<file path="src/rtl/scan_pkg.sv">
// scan_pkg: shared types and helpers for the triangle_scan bounding-box rasterizer.
package scan_pkg;
  localparam int W = 10;
  typedef enum logic [2:0] {IDLE, SETUP, SCAN, DRAIN, DONE} state_t;
  typedef struct packed {
    logic [W-1:0] xmin, xmax, ymin, ymax;
  } bbox_t;
  typedef struct packed {
    logic [W-1:0] x, y;
  } point_t;
  function automatic logic [W-1:0] min3(input logic [W-1:0] a, b, c);
    return a < b ? (a < c ? a : c) : (b < c ? b : c);
  endfunction
  function automatic logic [W-1:0] max3(input logic [W-1:0] a, b, c);
    return a > b ? (a > c ? a : c) : (b > c ? b : c);
  endfunction
endpackage

</file>
<file path="src/rtl/triangle_scan_if.sv">
// triangle_scan_if: triangle input, checker query/result and fragment stream signals.
interface triangle_scan_if #(parameter int W = 10);
  logic tri_valid_in, tri_ready_out;
  logic [6*W-1:0] tri_in, tri_out;
  logic point_valid_out;
  logic [W-1:0] point_x_out, point_y_out;
  logic check_valid_in, check_inside_in;
  logic frag_valid_out, frag_ready_in;
  logic [W-1:0] frag_x_out, frag_y_out;
  logic busy_out, done_out;
  modport slave (
    input tri_valid_in, tri_in, check_valid_in, check_inside_in, frag_ready_in,
    output tri_ready_out, tri_out, point_valid_out, point_x_out, point_y_out,
    output frag_valid_out, frag_x_out, frag_y_out, busy_out, done_out
  );
  modport master (
    output tri_valid_in, tri_in, check_valid_in, check_inside_in, frag_ready_in,
    input tri_ready_out, tri_out, point_valid_out, point_x_out, point_y_out,
    input frag_valid_out, frag_x_out, frag_y_out, busy_out, done_out
  );
endinterface

</file>
<file path="src/rtl/scan_fifo.sv">
// scan_fifo: synchronous first-word-fall-through FIFO with occupancy count; DEPTH is a power of 2.
module scan_fifo #(
  parameter int DW = 20,
  parameter int DEPTH = 8,
  localparam int AW = $clog2(DEPTH)
) (
  input  logic          clk_in,
  input  logic          sys_rst_n,
  input  logic          push,
  input  logic          pop,
  input  logic [DW-1:0] din,
  output logic [DW-1:0] dout,
  output logic [AW:0]   count
);
  logic [DW-1:0] mem [DEPTH];
  logic [AW-1:0] wr_ptr, rd_ptr;
  always_ff @(posedge clk_in) begin
    if (!sys_rst_n) begin
      wr_ptr <= '0;
      rd_ptr <= '0;
      count  <= '0;
    end else begin
      if (push) wr_ptr <= wr_ptr + 1'b1;
      if (pop) rd_ptr <= rd_ptr + 1'b1;
      count <= count + {{AW{1'b0}}, push} - {{AW{1'b0}}, pop};
    end
  end
  always_ff @(posedge clk_in) if (push) mem[wr_ptr] <= din;
  assign dout = mem[rd_ptr];
endmodule

</file>
<file path="src/rtl/triangle_scan.sv">
// triangle_scan: bounding-box rasterizer feeding a point-in-triangle checker.
// Define TRIANGLE_SCAN_CLAMP_EN to clip the box to the H_RES x V_RES screen.
module triangle_scan import scan_pkg::*; #(
  parameter int SYS_BIT_WIDTH = W,
  parameter int H_RES = 320,
  parameter int V_RES = 240,
  parameter int DEPTH = 8
) (
  input logic clk_in,
  input logic sys_rst_n,
  triangle_scan_if.slave bus
);
  localparam int CW = $clog2(DEPTH) + 1;
  localparam int TW = 6 * SYS_BIT_WIDTH;
`ifdef TRIANGLE_SCAN_CLAMP_EN
  localparam bit CLAMP = 1'b1;
`else
  localparam bit CLAMP = 1'b0;
`endif
  localparam logic [W-1:0] X_LAST = W'(H_RES - 1);
  localparam logic [W-1:0] Y_LAST = W'(V_RES - 1);
  state_t state, state_nx;
  logic [TW-1:0] tri_q;
  bbox_t raw, clip, box;
  point_t cur, cf_dout, ff_dout;
  logic [CW-1:0] cf_cnt, ff_cnt;
  logic issue, last, empty_box, cf_pop, ff_push, ff_pop, frag_valid;
  always_comb begin
    raw.xmin = min3(bus.tri_in[TW-1 -: W], bus.tri_in[4*W-1 -: W], bus.tri_in[2*W-1 -: W]);
    raw.xmax = max3(bus.tri_in[TW-1 -: W], bus.tri_in[4*W-1 -: W], bus.tri_in[2*W-1 -: W]);
    raw.ymin = min3(bus.tri_in[5*W-1 -: W], bus.tri_in[3*W-1 -: W], bus.tri_in[W-1 -: W]);
    raw.ymax = max3(bus.tri_in[5*W-1 -: W], bus.tri_in[3*W-1 -: W], bus.tri_in[W-1 -: W]);
    clip = raw;
    clip.xmax = (CLAMP && raw.xmax > X_LAST) ? X_LAST : raw.xmax;
    clip.ymax = (CLAMP && raw.ymax > Y_LAST) ? Y_LAST : raw.ymax;
  end
  // A clipped max below min also covers a box lying wholly off-screen.
  assign empty_box  = box.xmin > box.xmax || box.ymin > box.ymax;
  assign issue      = state == SCAN && cf_cnt + ff_cnt < CW'(DEPTH);
  assign last       = cur.x == box.xmax && cur.y == box.ymax;
  assign cf_pop     = bus.check_valid_in && cf_cnt != '0;
  assign ff_push    = cf_pop && bus.check_inside_in;
  assign frag_valid = ff_cnt != '0;
  assign ff_pop     = frag_valid && bus.frag_ready_in;
  always_ff @(posedge clk_in) state <= !sys_rst_n ? IDLE : state_nx;
  always_comb begin
    state_nx = state;
    case (state)
      IDLE:    state_nx = bus.tri_valid_in ? SETUP : IDLE;
      SETUP:   state_nx = empty_box ? DRAIN : SCAN;
      SCAN:    state_nx = issue && last ? DRAIN : SCAN;
      DRAIN:   state_nx = cf_cnt == '0 && ff_cnt == '0 ? DONE : DRAIN;
      default: state_nx = IDLE;
    endcase
  end
  always_ff @(posedge clk_in) begin
    if (!sys_rst_n) begin
      tri_q <= '0;
      box   <= '0;
      cur   <= '0;
    end else begin
      if (state == IDLE && bus.tri_valid_in) begin
        tri_q <= bus.tri_in;
        box   <= clip;
      end
      if (state == SETUP) begin
        cur.x <= box.xmin;
        cur.y <= box.ymin;
      end else if (issue) begin
        cur.x <= cur.x == box.xmax ? box.xmin : cur.x + 1'b1;
        cur.y <= cur.x == box.xmax ? cur.y + 1'b1 : cur.y;
      end
    end
  end
  always_comb begin
    bus.tri_ready_out   = state == IDLE;
    bus.busy_out        = state != IDLE;
    bus.done_out        = state == DONE;
    bus.tri_out         = tri_q;
    bus.point_valid_out = issue;
    bus.point_x_out     = issue ? cur.x : '0;
    bus.point_y_out     = issue ? cur.y : '0;
    bus.frag_valid_out  = frag_valid;
    bus.frag_x_out      = frag_valid ? ff_dout.x : '0;
    bus.frag_y_out      = frag_valid ? ff_dout.y : '0;
  end
  scan_fifo #(.DW(2 * W), .DEPTH(DEPTH)) u_coord (
    .clk_in(clk_in), .sys_rst_n(sys_rst_n), .push(issue), .pop(cf_pop),
    .din(cur), .dout(cf_dout), .count(cf_cnt)
  );
  scan_fifo #(.DW(2 * W), .DEPTH(DEPTH)) u_frag (
    .clk_in(clk_in), .sys_rst_n(sys_rst_n), .push(ff_push), .pop(ff_pop),
    .din(cf_dout), .dout(ff_dout), .count(ff_cnt)
  );
endmodule

</file>
<file path="src/flat_wrapper.sv">
// flat-port wrapper written by rule: the top's interface ports become plain ports
module triangle_scan_flat import scan_pkg::*;
#(
  parameter int SYS_BIT_WIDTH = W,
  parameter int H_RES = 320,
  parameter int V_RES = 240,
  parameter int DEPTH = 8
)
  (clk_in, sys_rst_n, bus_tri_valid_in, bus_tri_in, bus_check_valid_in, bus_check_inside_in, bus_frag_ready_in, bus_tri_ready_out, bus_tri_out, bus_point_valid_out, bus_point_x_out, bus_point_y_out, bus_frag_valid_out, bus_frag_x_out, bus_frag_y_out, bus_busy_out, bus_done_out);
  triangle_scan_if #(.W(10)) bus_i ();
  input logic clk_in;
  input logic sys_rst_n;
  input wire logic [$bits(bus_i.tri_valid_in)-1:0] bus_tri_valid_in;
  input wire logic [$bits(bus_i.tri_in)-1:0] bus_tri_in;
  input wire logic [$bits(bus_i.check_valid_in)-1:0] bus_check_valid_in;
  input wire logic [$bits(bus_i.check_inside_in)-1:0] bus_check_inside_in;
  input wire logic [$bits(bus_i.frag_ready_in)-1:0] bus_frag_ready_in;
  output wire logic [$bits(bus_i.tri_ready_out)-1:0] bus_tri_ready_out;
  output wire logic [$bits(bus_i.tri_out)-1:0] bus_tri_out;
  output wire logic [$bits(bus_i.point_valid_out)-1:0] bus_point_valid_out;
  output wire logic [$bits(bus_i.point_x_out)-1:0] bus_point_x_out;
  output wire logic [$bits(bus_i.point_y_out)-1:0] bus_point_y_out;
  output wire logic [$bits(bus_i.frag_valid_out)-1:0] bus_frag_valid_out;
  output wire logic [$bits(bus_i.frag_x_out)-1:0] bus_frag_x_out;
  output wire logic [$bits(bus_i.frag_y_out)-1:0] bus_frag_y_out;
  output wire logic [$bits(bus_i.busy_out)-1:0] bus_busy_out;
  output wire logic [$bits(bus_i.done_out)-1:0] bus_done_out;
  assign bus_i.tri_valid_in = bus_tri_valid_in;
  assign bus_i.tri_in = bus_tri_in;
  assign bus_i.check_valid_in = bus_check_valid_in;
  assign bus_i.check_inside_in = bus_check_inside_in;
  assign bus_i.frag_ready_in = bus_frag_ready_in;
  assign bus_tri_ready_out = bus_i.tri_ready_out;
  assign bus_tri_out = bus_i.tri_out;
  assign bus_point_valid_out = bus_i.point_valid_out;
  assign bus_point_x_out = bus_i.point_x_out;
  assign bus_point_y_out = bus_i.point_y_out;
  assign bus_frag_valid_out = bus_i.frag_valid_out;
  assign bus_frag_x_out = bus_i.frag_x_out;
  assign bus_frag_y_out = bus_i.frag_y_out;
  assign bus_busy_out = bus_i.busy_out;
  assign bus_done_out = bus_i.done_out;
  triangle_scan #(.SYS_BIT_WIDTH(SYS_BIT_WIDTH), .H_RES(H_RES), .V_RES(V_RES), .DEPTH(DEPTH)) u_core (.clk_in(clk_in), .sys_rst_n(sys_rst_n), .bus(bus_i));
endmodule
</file>
<file path="config.mk">
export PLATFORM = ihp-sg13g2
export DESIGN_NAME = triangle_scan_flat
export DESIGN_NICKNAME = d
export VERILOG_FILES = /design/src/rtl/scan_pkg.sv /design/src/rtl/triangle_scan_if.sv /design/src/rtl/scan_fifo.sv /design/src/rtl/triangle_scan.sv /design/src/flat_wrapper.sv
export SDC_FILE = /design/constraint.sdc
export NUM_CORES = 1
export LEC_CHECK = 0
export BUFFER_PORTS_ARGS = -buffer_cell sg13g2_buf_1
export CORE_MARGIN = 35
export CORE_UTILIZATION = 50
export CTS_CLUSTER_DIAMETER = 60
export DETAILED_ROUTE_END_ITERATION = 6
export MAX_ROUTING_LAYER = Metal4
export PLACE_DENSITY_LB_ADDON = 0.12
export SYNTH_ARGS = -nofsm -noshare
export SYNTH_HDL_FRONTEND = slang
export SYNTH_SLANG_ARGS = --single-unit
export TNS_END_PERCENT = 1
</file>
<file path="constraint.sdc">
create_clock -name clk_in -period 4.3 [get_ports clk_in]
set_input_delay 0.86 -clock clk_in [delete_from_list [all_inputs] [get_ports clk_in]]
set_output_delay 0.86 -clock clk_in [all_outputs]
set_load 0.02 [all_outputs]
</file>
=== Yosys cells after proc, flatten, opt, wreduce, memory -nomap -nowiden ===
Memory sizes are Yosys's and may differ from the RTL's. A register that Yosys moved wholly into a read port is not among the register bits.
Index checks and enable logic that the tools add are counted.
Widths: inputs -> output; s select.

* Logic and storage cells: 99
* Memories: 2
* RAM bits: 320
* Register bits after elaboration: 143
* Output and inout port bits: 105

* Reduce and logical (&&, ||, !) cells: 18
* Mux-type cells: 33
* Equal/unequal tests: 6
* Order comparisons: 15
* Add/sub/neg operators: 11

{| class="wikitable"
|+ Memories
! memory !! words !! bits a word !! read ports !! clocked after memory_dff !! wr ports !! line !! text
|-
| u_core.u_coord.mem || 8 || 20 || 1 || 1 || 1 || scan_fifo.sv:15 || <nowiki>logic [DW-1:0] mem [DEPTH];</nowiki>
|-
| u_core.u_frag.mem || 8 || 20 || 1 || 1 || 1 || scan_fifo.sv:15 ||
|}

{| class="wikitable"
|+ Operators by type and width
! kind !! count
|-
| $mux 10 || 18
|-
| $gt 10x10->1 || 8
|-
| $lt 10x10->1 || 6
|-
| $mux 20 || 2
|-
| $add 10x1->10 const B || 2
|-
| $eq 10x10->1 || 2
|-
| $mux 3 || 5
|-
| $add 3x1->3 const B || 4
|-
| $pmux 3 s4 || 1
|-
| $add 4x1->4 || 2
|-
| $logic_and 1x1->1 || 8
|-
| $logic_not 4->1 || 2
|-
| $reduce_bool 4->1 || 2
|-
| $sub 4x1->4 || 2
|-
| $mux 1 || 7
|-
| $eq 3x2->1 const B || 2
|-
| $add 4x4->4 || 1
|-
| $lt 4x4->1 const B || 1
|-
| $reduce_bool 2->1 || 2
|-
| $eq 3x1->1 const B || 1
|-
| $eq 3x3->1 const B || 1
|-
| $logic_not 3->1 || 1
|-
| $reduce_bool 3->1 || 1
|-
| $reduce_and 2->1 || 1
|-
| $logic_or 1x1->1 || 1
|}

=== Longest topological paths before layout ===
* Depth in word-level cells: 6
* Depth in mapped cells: 13

=== Hierarchy ===
A second synthesis with hierarchy kept.

* Cell total of the unflattened synthesis: 2255
* Area total of the unflattened synthesis: 45919.5 µm²

{| class="wikitable"
|+ By module, submodules not included
! module !! cells an instance !! seq. area each (µm²) !! area each (µm²) !! times used
|-
| scan_fifo || 502 || 8475.1 || 14585.9 || 2
|-
| triangle_scan || 1251 || 6025.6 || 16747.7 || 1
|}

=== Worst setup path before layout ===
No wires, ideal clock.

* Path kind: input to register
* Start: in bus_tri_in[47]
* End: reg u_core.box[5] (netlist bit)
* Arrival time: 2.088 ns
* Data required time: 4.162 ns
* Path buffers: 4
* Cell stages on the path: 12
* Setup slack: 2.074 ns
* Cells stage by stage: buf_8 -> nand2b_2 -> and4_1 -> nand4_1 -> or3_1 -> buf_4 -> a221oi_1 -> buf_2 -> and2_2 -> buf_8 -> a221oi_1 -> a221oi_1

* Word-level cells in the longest chain between the ends: 3

{| class="wikitable"
|+ Ends and longest elaborated chain
! what !! line !! text
|-
| start, declared || flat_wrapper.sv:14 || <nowiki>input wire logic [$bits(bus_i.tri_in)-1:0] bus_tri_in;</nowiki>
|-
| $gt 10x10->1 || scan_pkg.sv:15 || <nowiki>return a > b ? (a > c ? a : c) : (b > c ? b : c);</nowiki>
|-
| $mux 10 || scan_pkg.sv:15 ||
|-
| $mux 10 * || scan_pkg.sv:15 ||
|-
| end signal, assigned || triangle_scan.sv:64 || <nowiki>box <= clip;</nowiki>
|-
| end, declared || triangle_scan.sv:24 || <nowiki>bbox_t raw, clip, box;</nowiki>
|}

Mark *: on every way between the ends. The rest lies on a longest branch, timed or not.
A chain may end at the register's enable or synchronous reset.

==> out/qor.yml <==
hold_class: "register to register"
max_freq_mhz: 354
r2r_setup_slack_ns: 1.78
hold_end: "u_core.u_coord.mem[6][9]"
p_per_area_nw_per_um2: 254
synthTopCellsByArea: "dfrbpq_1, mux2_1, mux4_1, nand2_1, a21oi_1"
final_util: 0.589
clock-sinks: 469
hold_viol: 0
avgSynthCellArea_um2: 20.0
p_leak_nw: 2630
cts-root-buf: "buf_16"
synth_top_area_frac: 0.506
first_global_vias: 18339
multi_input_area_um2: 19100
crit_arrival_ns: 1.96
regArea_um2: 23000
well_tap_count: 0
reg2reg_to: "u_core.u_coord.mem[1][7]"
final-setup-viol-count: 0
yosysTopAreaCell: "dfrbpq_1"
antenna_found_initial: 1
hold_path_depth: 2
ctsHoldBuffers: 0
dp_hpwl_um: 66700
vias: 17390
cts_tree: "built"
rsz0062_at_grt: "no"
status: "finished, violations left"
grt-ovfl-total: 0
fin_nets: 2934
combPwrFrac: 0.143
clkPwrFrac: 0.364
routedWlPerCell_um: 29.9
power.sequential.fraction: 0.493
swShare: 0.212
io_pins: 171
crit_required_ns: 3.44
initial_utilization: 0.506
cts_setup_buffers: 0
ys.flop_type: "dfrbpq_1"
holdWs_ns: 0.288
slew_headroom: 0.731
num-fill-cells: 4522
startpoint_type: "register"
fin_crit_ns: 2.82
grt_pass1_wl_um: 132000
htreeDepth: 4
min-delay-start: "u_core.u_coord.mem[6][9]"
synth_commonest_cells: "dfrbpq_1, mux2_1, nand2_1, buf_1, a21oi_1"
drc: 0
drv_fanout: 1
synth.most_common_cell: "dfrbpq_1"
antenna_left: 0
final-max-slew-violation-count: 0
routed_wl_um: 86800
numCtsBuffers: 82
cts_resized: 0
synth_cells: 2275
drtIter0Drc: 813
io_buffers: 170
maxCapViolations: 0
area_growth_pct: 16.6
dieArea_um2: 138000
yosys.cell_types.count: 41
synth_warnings: 1
clock_path_buffers: 3
crit_path_end_kind: "output port"
yosysSeqAreaShare: 0.506
totalNegativeSetupSlack_ns: 0
cts.clk_slew.worst_paths_ns: 0.02
drive_gt1_frac: 0.0475
core_um2: 89900
syn_area_um2: 45400
fin_skew_ns: 0.0164
rows: 79
rr_worst_depth: 11
p_int_mw: 10.6
grt_usage: 0.112
ys_ff_latch: 469
power.switching_mw: 2.85
viasPerCell: 5.99
grt_max_degree: 17
violations: "max-fanout violations"
drt_first_pass_iters: 5
gp_congestion: 0.678
critPathMaxFanout: 8
clock_latency_ns: 0.34
min_period_over_period: 0.656
die_h_um: 371
worst_slew_pin_slew_ns: 0.674
r2r_start: "u_core.u_frag.count[1]"
die_x_um: 371
critPathKind: "register to output port"
vdd.ir_drop.worst_mv: 5.84
-- logic make-up (layout without fill, tap and decap cells) --
family	count (synthesis)	in the layout	share of synthesized area
AO/OA/AOI/OAI	319	319	0.0712
buffers and inverters	355	516	0.0730
AND/OR/NAND/NOR	631	631	0.121
flip-flops	469	469	0.506
other	1	470	0.000160
multiplexers	432	432	0.208
XOR/XNOR	68	68	0.0217
-- power by group through the flow --
| stage | Clock, mW | Sequential [mW] | Combinational, mW |
|---|---|---|---|
| floorplan | 0 | 6.60 | 1.56 |
| global placement | 0 | 6.66 | 1.91 |
| detailed placement | 0 | 6.67 | 1.93 |
| CTS | 4.94 | 6.63 | 1.94 |
| global route | 5.10 | 6.66 | 2.13 |
| finish | 4.89 | 6.62 | 1.93 |
-- worst max-delay path by stage --
stage / slack (ns) / to / depth (start not counted)
2_1_floorplan: 2.07 / u_core.box[5] / 12
3_3_place_gp: 1.55 / u_core.u_frag.mem[0][5] / 7
3_5_place_dp: 1.50 / u_core.u_frag.mem[0][1] / 7
4_1_cts: 1.37 / bus_frag_y_out[4] / 6
5_1_grt: 1.27 / bus_frag_y_out[4] / 6
6_report: 1.48 / bus_frag_y_out[4] / 6
-- placed cells by master, fill, tap and decap left out, drive strengths merged --
master       n
nand3       31
and4         4
nor2        90
and3         8
a21o        15
xnor2       40
tiehi      469
a221oi      39
xor2        28
buf        434
dfrbpq     469
a21oi      131
inv         82
nor4        21
o21ai      101
or3          6
nand2b      80
nand2      220
antennanp    1
a22oi       33
nand3b       9
nor2b       41
nor3        38
mux4        80
nand4       33
or2         10
mux2       352
and2        40
-- registers in the layout (all words and copies together), names as in the netlist, 4 cells and up, named ones only --
register,flops
u_core.u_coord.count,4
u_core.box,40
u_core.cur,20
u_core.u_frag.count,4
u_core.u_coord.mem,160
u_core.u_frag.mem,160
u_core.bus.tri_out,60
-- through the flow --
| step | power, mW | instances | area, um^2 | worst slack [ns] |
|---|---|---|---|---|
| 6_report | 13.4 | 2905 | 53000 | 1.48 |
| 5_1_grt | 13.9 | 2905 | 53000 | 1.27 |
| 4_1_cts | 13.5 | 2904 | 53000 | 1.37 |
| 3_5_place_dp | 8.60 | 2784 | 48300 | 1.50 |
| 3_3_place_gp | 8.57 | 2784 | 48300 | 1.55 |
| 2_1_floorplan | 8.15 | 2743 | 48800 | 2.07 |
-- worst max-delay path: stages, from the launching register on --
cell      delay [ns]
dfrbpq_1        0.33
buf_2           0.25
buf_1           0.39
mux4_1          0.27
nand2_1         0.07
a21oi_1         0.14
buf_1           0.17
-- layout make-up --
| type | instances | share of cell area |
|---|---|---|
| multi-input cells | 1450 | 0.361 |
| clock inverters | 18 | 0.00236 |
| diodes | 1 | 0.000103 |
| repair buffers | 332 | 0.0455 |
| clock buffers | 102 | 0.0857 |
| flip-flops and latches | 469 | 0.434 |
| tie cells | 469 | 0.0643 |
| inverters | 64 | 0.00685 |
-- layer usage --
layer   vias up  wire, um  global-route usage
Metal3      357     39100               0.133
Metal2     7946     45200               0.197
Metal1     9087         -                   -
Metal4        0      2490             0.00106
Metal5        -         0                   -
No activity file was read; power rests on OpenSTA's default activity.
